[config.mk]
export PLATFORM = asap7
export DESIGN_NAME = uart_tx_buf_flat
export DESIGN_NICKNAME = d
export VERILOG_FILES = /design/src/rtl/uart_pkg.sv /design/src/rtl/uart_tx_buf_if.sv /design/src/rtl/uart_fifo.sv /design/src/rtl/uart_tx_buf.sv /design/src/flat_wrapper.sv
export SDC_FILE = /design/constraint.sdc
export NUM_CORES = 1
export LEC_CHECK = 0
export ABC_AREA = 1
export BUFFER_PORTS_ARGS = -buffer_cell BUFx3_ASAP7_75t_R
export CAP_MARGIN = 10
export CORE_MARGIN = 1
export CORE_UTILIZATION = 40
export CORNER = TC
export DETAILED_ROUTE_END_ITERATION = 7
export MAX_ROUTING_LAYER = M5
export PLACE_DENSITY = 0.68
export SETUP_SLACK_MARGIN = 10.0
export SYNTH_ARGS = -nofsm -noshare
export SYNTH_HDL_FRONTEND = slang
export SYNTH_SLANG_ARGS = --single-unit
[constraint.sdc]
# times in ps, capacitances in fF
create_clock -name CLK -period 290 [get_ports CLK]
set_input_delay 58 -clock CLK [delete_from_list [all_inputs] [get_ports CLK]]
set_output_delay 58 -clock CLK [all_outputs]
set_load 0.5 [all_outputs]
[src/rtl/uart_pkg.sv]
// uart_pkg: definitions shared by the UART transmitter and receiver.
//   uart_state_e  : frame FSM states (IDLE, START, DATA, STOP)
//   NBIT_DATA_DEF : default number of data bits per frame
//   NUM_TICKS_DEF : default number of oversampling ticks per bit period
package uart_pkg;

  typedef enum logic [1:0] {
    IDLE  = 2'd0,
    START = 2'd1,
    DATA  = 2'd2,
    STOP  = 2'd3
  } uart_state_e;

  localparam int NBIT_DATA_DEF = 8;
  localparam int NUM_TICKS_DEF = 16;

endpackage

[src/rtl/uart_tx_buf_if.sv]
// uart_tx_buf_if: byte handshake into the buffered UART transmitter.
//   data_in    : byte to send (producer -> transmitter)
//   data_valid : data_in valid (producer -> transmitter)
//   data_ready : transmitter can accept; transfer when valid && ready
// Modports: master = producer side, slave = transmitter side.
interface uart_tx_buf_if
  import uart_pkg::*;
#(
  parameter int NBIT_DATA = NBIT_DATA_DEF
) ();

  logic [NBIT_DATA-1:0] data_in;
  logic                 data_valid;
  logic                 data_ready;

  modport master (
    output data_in,
    output data_valid,
    input  data_ready
  );

  modport slave (
    input  data_in,
    input  data_valid,
    output data_ready
  );

endinterface

[src/rtl/uart_fifo.sv]
// uart_fifo: synchronous single-clock FIFO.
//   clk   : clock, rising edge
//   reset : synchronous active-low reset (pointers and count only)
//   push  : write din (ignored when full)
//   pop   : discard the oldest entry (ignored when empty)
//   din   : write data
//   dout  : oldest entry, valid while !empty
//   count : entries held
//   full  : count == DEPTH
//   empty : count == 0
// DEPTH must be a power of two so the pointers wrap naturally.
module uart_fifo #(
  parameter int DEPTH = 4,
  parameter int WIDTH = 8
) (
  input  logic                     clk,
  input  logic                     reset,
  input  logic                     push,
  input  logic                     pop,
  input  logic [WIDTH-1:0]         din,
  output logic [WIDTH-1:0]         dout,
  output logic [$clog2(DEPTH):0]   count,
  output logic                     full,
  output logic                     empty
);

  localparam int AW = $clog2(DEPTH);
  localparam logic [AW:0] DEPTH_C = (AW+1)'(DEPTH);

  logic [WIDTH-1:0] mem [DEPTH];
  logic [AW-1:0]    wr_ptr;
  logic [AW-1:0]    rd_ptr;
  logic             push_ok;
  logic             pop_ok;

  assign full    = (count == DEPTH_C);
  assign empty   = (count == '0);
  assign push_ok = push && !full;
  assign pop_ok  = pop && !empty;
  assign dout    = mem[rd_ptr];

  // Storage carries no reset; only the pointers and count define contents.
  always_ff @(posedge clk) begin
    if (push_ok) begin
      mem[wr_ptr] <= din;
    end
  end

  always_ff @(posedge clk) begin
    if (!reset) begin
      wr_ptr <= '0;
      rd_ptr <= '0;
      count  <= '0;
    end else begin
      if (push_ok) begin
        wr_ptr <= wr_ptr + 1'b1;
      end
      if (pop_ok) begin
        rd_ptr <= rd_ptr + 1'b1;
      end
      case ({push_ok, pop_ok})
        2'b10:   count <= count + 1'b1;
        2'b01:   count <= count - 1'b1;
        default: count <= count;
      endcase
    end
  end

endmodule

[src/rtl/uart_tx_buf.sv]
// uart_tx_buf: buffered 8N1 UART transmitter.
//   CLK          : system clock, rising edge
//   reset        : synchronous active-low reset
//   tick         : one-cycle baud oversampling enable
//   in_if        : byte handshake (data_in / data_valid / data_ready)
//   tx_bit       : registered serial line, idle high
//   tx_busy      : high while a frame is in START/DATA/STOP
//   tx_done_tick : one-cycle pulse as the FSM returns to IDLE after a stop bit
//   fifo_count   : entries waiting in the FIFO
// Bytes are queued in uart_fifo and sent LSB first, NUM_TICKS ticks per bit.
module uart_tx_buf
  import uart_pkg::*;
#(
  parameter int NBIT_DATA  = NBIT_DATA_DEF,
  parameter int NUM_TICKS  = NUM_TICKS_DEF,
  parameter int FIFO_DEPTH = 4
) (
  input  logic                        CLK,
  input  logic                        reset,
  input  logic                        tick,
  uart_tx_buf_if.slave                in_if,
  output logic                        tx_bit,
  output logic                        tx_busy,
  output logic                        tx_done_tick,
  output logic [$clog2(FIFO_DEPTH):0] fifo_count
);

  localparam int TCW = (NUM_TICKS > 1) ? $clog2(NUM_TICKS) : 1;
  localparam int BIW = (NBIT_DATA > 1) ? $clog2(NBIT_DATA) : 1;
  localparam logic [TCW-1:0] TICK_LAST = TCW'(NUM_TICKS - 1);
  localparam logic [BIW-1:0] BIT_LAST  = BIW'(NBIT_DATA - 1);

  uart_state_e          state_q, state_d;
  logic [TCW-1:0]       tick_cnt_q, tick_cnt_d;
  logic [BIW-1:0]       bit_idx_q, bit_idx_d;
  logic [NBIT_DATA-1:0] shift_q, shift_d;
  logic                 tx_bit_q, tx_bit_d;
  logic                 done_q, done_d;

  logic                 fifo_pop;
  logic [NBIT_DATA-1:0] fifo_dout;
  logic                 fifo_full;
  logic                 fifo_empty;
  logic                 bit_end;

  uart_fifo #(
    .DEPTH (FIFO_DEPTH),
    .WIDTH (NBIT_DATA)
  ) u_fifo (
    .clk   (CLK),
    .reset (reset),
    .push  (in_if.data_valid),
    .pop   (fifo_pop),
    .din   (in_if.data_in),
    .dout  (fifo_dout),
    .count (fifo_count),
    .full  (fifo_full),
    .empty (fifo_empty)
  );

  assign in_if.data_ready = !fifo_full;
  assign tx_bit           = tx_bit_q;
  assign tx_done_tick     = done_q;
  assign tx_busy          = (state_q != IDLE);

  // Last tick of the current bit period.
  assign bit_end = tick && (tick_cnt_q == TICK_LAST);

  always_comb begin
    state_d    = state_q;
    tick_cnt_d = tick_cnt_q;
    bit_idx_d  = bit_idx_q;
    shift_d    = shift_q;
    fifo_pop   = 1'b0;
    done_d     = 1'b0;
    tx_bit_d   = 1'b1;

    case (state_q)
      IDLE: begin
        tx_bit_d = 1'b1;
        if (!fifo_empty) begin
          fifo_pop   = 1'b1;
          shift_d    = fifo_dout;
          tick_cnt_d = '0;
          state_d    = START;
        end
      end
      START: begin
        tx_bit_d = 1'b0;
        if (bit_end) begin
          tick_cnt_d = '0;
          bit_idx_d  = '0;
          state_d    = DATA;
        end else if (tick) begin
          tick_cnt_d = tick_cnt_q + 1'b1;
        end
      end
      DATA: begin
        tx_bit_d = shift_q[0];
        if (bit_end) begin
          tick_cnt_d = '0;
          shift_d    = shift_q >> 1;
          if (bit_idx_q == BIT_LAST) begin
            state_d = STOP;
          end else begin
            bit_idx_d = bit_idx_q + 1'b1;
          end
        end else if (tick) begin
          tick_cnt_d = tick_cnt_q + 1'b1;
        end
      end
      STOP: begin
        tx_bit_d = 1'b1;
        if (bit_end) begin
          tick_cnt_d = '0;
          done_d     = 1'b1;
          state_d    = IDLE;
        end else if (tick) begin
          tick_cnt_d = tick_cnt_q + 1'b1;
        end
      end
      default: begin
        state_d = IDLE;
      end
    endcase
  end

  // Control state; the line level is registered from the current state so
  // it lags the state by one cycle uniformly for every bit.
  always_ff @(posedge CLK) begin
    if (!reset) begin
      state_q    <= IDLE;
      tick_cnt_q <= '0;
      bit_idx_q  <= '0;
      tx_bit_q   <= 1'b1;
      done_q     <= 1'b0;
    end else begin
      state_q    <= state_d;
      tick_cnt_q <= tick_cnt_d;
      bit_idx_q  <= bit_idx_d;
      tx_bit_q   <= tx_bit_d;
      done_q     <= done_d;
    end
  end

  // Shift register is data only; it is always reloaded before use.
  always_ff @(posedge CLK) begin
    shift_q <= shift_d;
  end

endmodule

[src/flat_wrapper.sv]
// flat-port wrapper written by rule: the top's interface ports become plain ports
module uart_tx_buf_flat import uart_pkg::*;
#(
  parameter int NBIT_DATA  = NBIT_DATA_DEF,
  parameter int NUM_TICKS  = NUM_TICKS_DEF,
  parameter int FIFO_DEPTH = 4
)
  (CLK, reset, tick, tx_bit, tx_busy, tx_done_tick, fifo_count, in_if_data_in, in_if_data_valid, in_if_data_ready);
  uart_tx_buf_if #(.NBIT_DATA(NBIT_DATA)) in_if_i ();
  input  logic CLK;
  input  logic reset;
  input  logic tick;
  output logic tx_bit;
  output logic tx_busy;
  output logic tx_done_tick;
  output logic [$clog2(FIFO_DEPTH):0] fifo_count;
  input wire logic [$bits(in_if_i.data_in)-1:0] in_if_data_in;
  input wire logic [$bits(in_if_i.data_valid)-1:0] in_if_data_valid;
  output wire logic [$bits(in_if_i.data_ready)-1:0] in_if_data_ready;
  assign in_if_i.data_in = in_if_data_in;
  assign in_if_i.data_valid = in_if_data_valid;
  assign in_if_data_ready = in_if_i.data_ready;
  uart_tx_buf #(.NBIT_DATA(NBIT_DATA), .NUM_TICKS(NUM_TICKS), .FIFO_DEPTH(FIFO_DEPTH)) u_core (.CLK(CLK), .reset(reset), .tick(tick), .in_if(in_if_i), .tx_bit(tx_bit), .tx_busy(tx_busy), .tx_done_tick(tx_done_tick), .fifo_count(fifo_count));
endmodule
# Word level (Yosys, flattened, before mapping)
# Memories as Yosys holds them, arrays and structs flattened. A register that Yosys moved wholly into a read port is not among the register bits.
# Cells that the tools add are included.
[op_classes] n_addsub=6 n_eq_ne=15 muxes=26 reduce_logical=18
[ops] op="$mux W8" n=2
[ops] op="$pmux W8 S2" n=1
[ops] op="$mux W2" n=7
[ops] op="$mux W4" n=3
[ops] op="$pmux W3 S2" n=2
[ops] op="$mux W3" n=3
[ops] op="$ne A2 B1 Y1 const B" n=4
[ops] op="$pmux W2 S4" n=1
[ops] op="$pmux W4 S2" n=1
[ops] op="$reduce_bool A2 Y1" n=4
[ops] op="$add A3 B1 Y3 const B" n=2
[ops] op="$eq A2 B2 Y1 const B" n=3
[ops] op="$eq A3 B3 Y1 const B" n=2
[ops] op="$mux W1" n=5
[ops] op="$reduce_and A5 Y1" n=1
[ops] op="$add A2 B1 Y2 const B" n=2
[ops] op="$add A4 B1 Y4 const B" n=1
[ops] op="$eq A2 B1 Y1 const B" n=2
[ops] op="$eq A4 B4 Y1 const B" n=1
[ops] op="$ne A2 B2 Y1 const B" n=2
[ops] op="$reduce_and A2 Y1" n=2
[ops] op="$reduce_and A4 Y1" n=1
[ops] op="$logic_and A1 B1 Y1" n=3
[ops] op="$logic_not A3 Y1" n=1
[ops] op="8 further kinds" n=9
[totals] reg_bits=26 ramBits=32 mem_count=1
[memory_table] memory="u_core.u_fifo.mem" depth=4 width=8 read_ports=1 rd_ports_with_merged_regs=1 write_ports=1 line_no="uart_fifo.sv:30" rtl="logic [WIDTH-1:0] mem [DEPTH];"

# Depth between registers and ports, before layout
# Gate-level depths: netlist (run 1).
[logic_depth] word_depth=6 mapped_depth=8 depth_no_buf=8

# Modules after synthesis
# A second synthesis (run 1) with hierarchy kept.
[unflattened] cells_unflattened=336 area_unflattened_um2=44.163
[by_module_without_submodules] mod="uart_fifo" instances=1 cells_per_inst=204 area_each_um2=27.206 seq_area_each_um2=11.956
[by_module_without_submodules] mod="uart_tx_buf" instances=1 cells_per_inst=132 area_each_um2=16.957 seq_area_each_um2=5.540

# Worst setup path before layout (run 1)
# No wires, ideal clock.
[synth_timing] kind="register to register" startpoint="register u_core.state_q[1]" endpoint="register u_core.shift_q[0]" arrival_ps=232.2 required_time_ps=268.9 path_slack_ps=36.7 path_stages_with_launch=9 path_buffers=0 period_less_slack_ps=253.3 path_cell_list="DFFHQNx1 INVx3 NAND2x2 INVx2 OAI21x1 NAND2x2 NOR2x2 INVx3 OAI21x1"
[synth_via] elab_chain_len=3 elab_cells_between_ends=7
[synth_lines] item="from (decl)" line_no="uart_tx_buf.sv:33" rtl="uart_state_e state_q, state_d;"
[synth_lines] item="from (signal assigned)" line_no="uart_tx_buf.sv:138" rtl="state_q <= state_d;"
[synth_lines] item="$eq A2 B2 Y1 / $logic_not A2 Y1 (equally long branches)" line_no="uart_tx_buf.sv:78" rtl="case (state_q)"
[synth_lines] item="$ne A2 B1 Y1 (no line) (tied with other cells)"
[synth_lines] item="$reduce_and A3 Y1 (no line)"
[synth_lines] item="to (signal assigned)" line_no="uart_tx_buf.sv:148" rtl="shift_q <= shift_d;"
[synth_lines] item="to (decl)" line_no="uart_tx_buf.sv:36" rtl="logic [NBIT_DATA-1:0] shift_q, shift_d;"
# Parallel ways exist; a longest one is shown, timed or not.
# A chain may end at the register's enable or synchronous reset.

# Worst setup path after layout (run 1)
[layout_timing] startpoint="register u_core.u_fifo.count[0]" endpoint="output port in_if_data_ready"
[layout_via] elab_chain_len=2
[layout_lines] item="from (decl)" line_no="uart_fifo.sv:22" rtl="output logic [$clog2(DEPTH):0] count,"
[layout_lines] item="from (signal assigned)" line_no="uart_fifo.sv:62" rtl="2'b10: count <= count + 1'b1;"
[layout_lines] item="from (signal assigned)" line_no="uart_fifo.sv:63" rtl="2'b01: count <= count - 1'b1;"
[layout_lines] item="from (signal assigned)" line_no="uart_fifo.sv:64" rtl="default: count <= count;"
[layout_lines] item="$eq A3 B3 Y1" line_no="uart_fifo.sv:36" rtl="assign full = (count == DEPTH_C);"
[layout_lines] item="$logic_not A1 Y1" line_no="uart_tx_buf.sv:61" rtl="assign in_if.data_ready = !fifo_full;"
[layout_lines] item="to (decl)" line_no="flat_wrapper.sv:19" rtl="output wire logic [$bits(in_if_i.data_ready)-1:0] in_if_data_ready;"
# Every way passes these cells.

==> insert_results.sql, run 1 <==
INSERT INTO impl_metrics (metric_group, metric, value, unit) VALUES
('status', 'run_status', 'finished clean', ''),
('yosys', 'yosysTopAreaCell', 'DFFHQNx1', ''),
('timing', 'setup_slack', '24.8', 'ps'),
('setup_path', 'slowest_delay', '62', 'ps'),
('setup_path', 'endpoint_kind', 'primary output', ''),
('routing', 'first_pass_iters', '2', ''),
('yosys', 'post_synthesis_sequential_area_ratio', '37.7', '%'),
('setup_path', 'critPathRequiredTime', '232', 'ps'),
('timing', 'timing.fmax', '3770', 'MHz'),
('worst_hold_path', 'worstHoldPathType', 'in -> reg', ''),
('setup_path', 'critPathLaunchType', 'flop', ''),
('power_and_ir_drop', 'pwr-share-comb', '48.2', '%'),
('global_route', 'maximum_number_of_pins_on_one_net_before_global_route_repair', '33', ''),
('yosys', 'netlist_area', '46.4', 'sq um'),
('cts', 'clk_transition_reported_paths', '20', 'ps'),
('global_route', 'vias_in_the_first_global_route', '2690', ''),
('timing', 'setup_viol_count_final', '0', ''),
('global_route', 'grt_usage', '6.94', '%'),
('yosys', 'post-synth-top-area-fraction', '37.7', '%'),
('setup_path', 'timing.critical_path.slowest_stage_cell', 'DFFHQNx1', ''),
('routing', 'routed_wire_length_per_instance', '1.43', 'um'),
('place', 'place_congestion', '0.560', ''),
('cts', 'cts_root_buf', 'BUFx4', ''),
('routing', 'initialDrtViolationCount', '22', ''),
('final_layout', 'antenna-diode-count', '0', ''),
('timing', 'layout_min_cycle_time', '265', 'ps'),
('global_route', 'grt_remaining_overflow', '0', ''),
('yosys', 'yosys.cell_types.count', '24', ''),
('yosys', 'yosys-top-cells-area', 'DFFHQNx1 (38%), OAI21x1 (18%), AOI21x1 (11%), NOR2x1 (5.7%), NAND2x1 (5.1%)', ''),
('power_and_ir_drop', 'netSwitchingFraction', '42.3', '%'),
('floorplan', 'num_io_pins', '19', ''),
('setup_path', 'cp.buffers_inverters', '2', ''),
('final_layout', 'area_delta_synth_final', '9.20', '%'),
('global_route', 'grt-busiest-layer', 'M2', ''),
('cts', 'post_cts_hold_buffer_count', '0', ''),
('floorplan', 'fp.dieW', '12.8', 'um'),
('yosys', 'ys_seq_elements', '60', ''),
('cts', 'cts_sinks', '60', ''),
('power_and_ir_drop', 'clk_pwr_share', '15.4', '%'),
('setup_path', 'critPathKind', 'reg -> out', ''),
('timing', 'largest_clock_skew_in_the_final_design', '3.07', 'ps'),
('power_and_ir_drop', 'static_leakage', '41.2', 'nW'),
('global_route', 'global_route.usage.m3', '9.98', '%'),
('cts', 'tritoncts.num_buffers', '9', ''),
('timing', 'worst-slew-pin-transition', '110', 'ps'),
('routing', 'avgViaCountPerCell', '6.00', ''),
('timing', 'rsz0062_at_grt', 'no', ''),
('setup_path', 'cp_data_arrival_time', '207', 'ps'),
('floorplan', 'fp.dieArea', '163', 'sq um'),
('yosys', 'async_reset_ff_share', '0', '%'),
('setup_path', 'worstPathMaxFanout', '5', ''),
('power_and_ir_drop', 'totalPowerFinal', '1.20', 'mW'),
('timing', 'timing.final.max_slew_violations', '0', ''),
('yosys', 'netlist_top_cells_count', 'OAI21x1 (71), DFFHQNx1 (60), INVx1 (53)', ''),
('power_and_ir_drop', 'power-per-cell-area', '23600', 'nW/um^2'),
('run', 'cap_viol_max_count', '0', ''),
('place', 'pre_cts_slack', '38.4', 'ps'),
('global_route', 'm2_usage', '12.4', '%'),
('routing', 'drt_drc_violations_left', '0', ''),
('cts', 'clockBufferDepth', '2', ''),
('yosys', 'yosys_warnings', '1', ''),
('routing', 'wl', '661', 'um'),
('timing', 'report.final.hold_viol_count', '0', ''),
('timing', 'fin_setup_tns', '0', 'ps'),
('yosys', 'post_synth_inst_count', '356', ''),
('power_and_ir_drop', 'vdd_ir_drop_max', '6.16', 'mV'),
('final_layout', 'num-nets-final', '393', ''),
('global_route', 'grt_util_m4', '1.55', '%'),
('timing', 'period_share', '91.4', '%'),
('setup_path', 'worstPathCellList', 'NAND2x2 > INVx1 > NAND2x1 > BUFx3', ''),
('power_and_ir_drop', 'intPower', '0.690', 'mW');
==> path summary, 6_finish.rpt <==
check                             to  slack [ps]  cells after the start                   start
max                 in_if_data_ready          25                      4  u_core.u_fifo.count[0]
min          u_core.u_fifo.mem[1][3]          17                      3        in_if_data_in[3]
min reg2reg        u_core.shift_q[7]          51                      1       u_core.shift_q[7]
max reg2reg     u_core.tick_cnt_q[2]          37                      6  u_core.u_fifo.count[2]
==> through the flow <==
step	instances	cell area (sq um)	utilization, %	hold slack (ps)
6_report	463	50.7	44.8	17.3
4_1_cts	462	50.6	44.7	16.8
3_5_place_dp	447	49.0	43.3	51.4
3_3_place_gp	447	49.0	43.3	51.6
2_1_floorplan	356	46.4	-	49.5
5_1_grt	463	50.7	44.8	15.3
==> registers in the layout, indices dropped and copies added (netlist names), named ones only <==
name,flops
u_core.u_fifo.mem,32
u_core.tx_done_tick,1
u_core.u_fifo.rd_ptr,2
u_core.tick_cnt_q,4
u_core.shift_q,8
u_core.state_q,2
u_core.u_fifo.wr_ptr,2
u_core.bit_idx_q,3
u_core.tx_bit,1
u_core.u_fifo.count,3
==> metal layers <==
| metal | up-vias | wire (um) |
|---|---|---|
| M1 | 1197 | - |
| M2 | 1485 | 289 |
| M3 | 67 | 323 |
| M4 | 28 | 26 |
| M5 | 0 | 21 |
| M6 | 0 | 0 |
| M7 | - | 0 |
==> cells by family after synthesis <==
kind of cell	after synthesis	share of synthesized area [%]
AOI/OAI and AO/OA	130	32.0
xor gates and xnor gates	1	0.345
buffers and inverters	75	10.9
DFF	60	37.7
and+or+nand+nor	90	19.0
==> tightest hold or removal path, stage by stage <==
cell and delay, ps:
BUFx3 16, NOR2x1 11, AOI21x1 8
==> cell type report <==
| class | instances | area (sq um) |
|---|---|---|
| Sequential cell | 60 | 17.5 |
| Clock buffer | 15 | 1.66 |
| Inverter | 58 | 2.64 |
| Tap cell | 78 | 2.27 |
| Timing Repair Buffer | 31 | 2.77 |
| Fill cell | 583 | 62.4 |
| Multi-Input combinational cell | 221 | 23.9 |
==> cell usage in the layout, fill, tap and decap left out, drive strengths merged <==
cell    netlist  routed
OA21          8       8
AOI21        42      42
NAND3         5       5
AND2          3       3
OA211         1       1
OR4           1       1
AO21          7       7
BUF          17      46
NOR2         32      32
OAI21        71      71
XNOR2         1       1
INV          58      58
NAND2        35      35
OAI22         1       1
OR3           6       6
AND3          7       7
DFFHQN       60      60
OR2           1       1
==> what timing repair did <==
action,in CTS,in global routing
gates resized for setup,0,0
setup endpoints to repair,0,1
setup buffers,0,1
==> power by group through the flow <==
stage	sequential (mW)	clock, mW	combinational, mW
6_report	0.436	0.184	0.576
5_1_grt	0.440	0.194	0.610
4_1_cts	0.437	0.186	0.578
3_5_place_dp	0.448	0	0.577
3_3_place_gp	0.447	0	0.572
2_1_floorplan	0.439	0	0.523
No activity file was read; power rests on OpenSTA's default activity.
==> run 2: changes to the inputs <==
==> constraint.sdc (replaced) <==
# times in ps, capacitances in fF
create_clock -name CLK -period 290 [get_ports CLK]
set_input_delay 14.5 -clock CLK [delete_from_list [all_inputs] [get_ports CLK]]
set_output_delay 14.5 -clock CLK [all_outputs]
set_load 0.5 [all_outputs]
==> insert_results.sql, run 2 (same netlist as run 1, synthesis figures left out) <==
INSERT INTO impl_metrics (metric_group, metric, value, unit) VALUES
('global_route', 'maximum_number_of_pins_on_one_net_before_global_route_repair', '33', ''),
('routing', 'top_layer_used', 'M5', ''),
('setup_path', 'slowest_delay', '74', 'ps'),
('power_and_ir_drop', 'power-per-cell-area', '23000', 'nW/um^2'),
('routing', 'routedLengthm2', '292', 'um'),
('timing', 'worst_slew_margin_rel', '65.5', '%'),
('routing', 'initialDrtViolationCount', '18', ''),
('status', 'run_status', 'finished clean', ''),
('timing', 'largest_clock_skew_in_the_final_design', '3.11', 'ps'),
('final_layout', 'most_used_cells_in_the_layout_excluding_fill_and_tap_cells', 'OAI21x1 (71), DFFHQNx1 (60), INVx1 (53)', ''),
('cts', 'cts_sinks', '60', ''),
('floorplan', 'num_io_pins', '19', ''),
('power_and_ir_drop', 'totalPowerFinal', '1.20', 'mW'),
('timing', 'worst-slew-pin-transition', '110', 'ps'),
('final_layout', 'layout_commonest_cell', 'OAI21x1', ''),
('timing', 'setup_slack', '37.4', 'ps'),
('routing', 'num_vias', '2854', ''),
('cts', 'tritoncts.num_buffers', '9', ''),
('global_route', 'grt_remaining_overflow', '0', ''),
('timing', 'timing.final.max_slew_violations', '0', ''),
('setup_path', 'critPathLaunchType', 'flop', ''),
('cts', 'clk_transition_reported_paths', '20', 'ps'),
('routing', 'routed_wire_length_per_instance', '1.40', 'um'),
('place', 'dpl.cell_count', '447', ''),
('final_layout', 'antenna-diode-count', '0', ''),
('timing', 'report.final.hold_viol_count', '0', ''),
('global_route', 'grt_usage', '7.12', '%'),
('routing', 'm4WireLength', '30', 'um'),
('setup_path', 'cp_data_arrival_time', '302', 'ps'),
('timing', 'rsz0062_at_grt', 'no', ''),
('run', 'cap_viol_max_count', '0', ''),
('timing', 'setup_viol_count_final', '0', ''),
('routing', 'first_pass_iters', '2', ''),
('timing', 'layout_min_cycle_time', '253', 'ps'),
('setup_path', 'endpoint_kind', 'flop', ''),
('cts', 'cts_repair_resize_count', '0', ''),
('place', 'port_buffers', '18', ''),
('final_layout', 'fillCellCount', '580', ''),
('place', 'pre_cts_slack', '38.4', 'ps'),
('power_and_ir_drop', 'vdd_ir_drop_max', '6.15', 'mV'),
('final_layout', 'final_layout_size_suffix_gt1_share', '23.3', '%'),
('cts', 'clock_latency', '61', 'ps'),
('final_layout', 'top_regs', 'u_core.u_fifo.mem: 32 flops, u_core.shift_q: 8 flops, u_core.tick_cnt_q: 4 flops', ''),
('cts', 'clockBufferDepth', '2', ''),
('timing', 'hold-worst-slack', '8.74', 'ps'),
('cts', 'postcts_setup_bufs', '0', ''),
('floorplan', 'fp.dieW', '12.8', 'um'),
('floorplan', 'floorplan.initialDensity', '41.0', '%'),
('final_layout', 'area_delta_synth_final', '12.2', '%'),
('floorplan', 'core', '113', 'sq um'),
('setup_path', 'critPathKind', 'reg -> reg', ''),
('final_layout', 'layout.core_utilization', '46.0', '%'),
('final_layout', 'largest_register_ffs', '32', ''),
('floorplan', 'die_y', '12.8', 'um'),
('timing', 'period_share', '87.1', '%'),
('final_layout', 'final_cell_area', '52.1', 'sq um'),
('cts', 'cts.htree.levels', '3', ''),
('place', 'place_congestion', '0.560', ''),
('final_layout', 'finish.cell_count_without_fillers', '482', ''),
('routing', 'wl', '674', 'um'),
('routing', 'ant_nets_after_route', '0', ''),
('global_route', 'grt_pass1_wl', '1180', 'um'),
('routing', 'drt_drc_violations_left', '0', ''),
('floorplan', 'row_count', '39', ''),
('place', 'hpwlAfterDp', '505', 'um'),
('setup_path', 'critPathRequiredTime', '339', 'ps'),
('cts', 'tritoncts', 'built', ''),
('global_route', 'vias_in_the_first_global_route', '2776', ''),
('final_layout', 'registers.top_by_ff_count', 'u_core.u_fifo.mem', ''),
('timing', 'fin_setup_tns', '0', 'ps'),
('worst_hold_path', 'worstHoldPathType', 'in -> reg', ''),
('setup_path', 'timing.critical_path.slowest_stage_cell', 'DFFHQNx1', ''),
('place', 'dpl-instance-area', '49.0', 'sq um'),
('routing', 'dr_wl_m3', '327', 'um'),
('setup_path', 'worstPathMaxFanout', '8', ''),
('floorplan', 'fp.dieArea', '163', 'sq um'),
('power_and_ir_drop', 'static_leakage', '42.4', 'nW'),
('setup_path', 'worstPathCellList', 'INVx2 > OAI21x1 > NAND2x1 > INVx1 > OA21x2 > AND2x2', ''),
('routing', 'avgViaCountPerCell', '5.92', ''),
('timing', 'timing.fmax', '3960', 'MHz'),
('final_layout', 'num-nets-final', '412', ''),
('cts', 'cts_root_buf', 'BUFx4', '');
## run 2: cell types whose count changed in the layout (fill, tap and decap cells not counted)
cell,previous run,this run
BUFx2,1,21
BUFx3,30,29
## run 2: routing by layer
layer  GRT usage, %  up-vias
M3             10.4       72
M4             1.63       27
M2             12.7     1520
M1                -     1235
M6                -        0
M7                -        -
M5             2.18        0
## run 2: path summary, 6_finish.rpt
| path | slack [ps] | cells past startpoint | start | to |
|---|---|---|---|---|
| worst max-delay path | 37 | 6 | u_core.u_fifo.count[2] | u_core.tick_cnt_q[2] |
| worst min-delay path | 9 | 5 | in_if_data_in[3] | u_core.u_fifo.mem[1][3] |
| worst max register to register | 37 | 6 | u_core.u_fifo.count[2] | u_core.tick_cnt_q[2] |
| worst min register to register | 51 | 1 | u_core.shift_q[7] | u_core.shift_q[7] |
## run 2: power by group
part,internal (mW),switching [mW]
logic,0.208,0.369
clock network,0.0983,0.0862
registers,0.385,0.0519
total,0.691,0.507
## run 2: critical path, delay by kind of cell (launching register included)
family	cells	cell delay (ps)
AOI/OAI and AO/OA	2	71
buffers and inverters	2	52
DFF	1	74
and+or+nand+nor	2	44
## run 2: layout make-up
cell class | instances | area [sq um] | area share [%]
multi-input cells | 221 | 23.9 | 45.8
inverters | 58 | 2.64 | 5.07
repair buffers | 50 | 4.14 | 7.95
clock buffers | 15 | 1.66 | 3.19
flip-flops and latches | 60 | 17.5 | 33.6
well taps | 78 | 2.27 | 4.37
## run 2: timing repair
action / in CTS / in global routing
hold buffers: 20 / 0
endpoints found under the hold margin: 43 / 0
setup endpoints to repair: 0 / 0
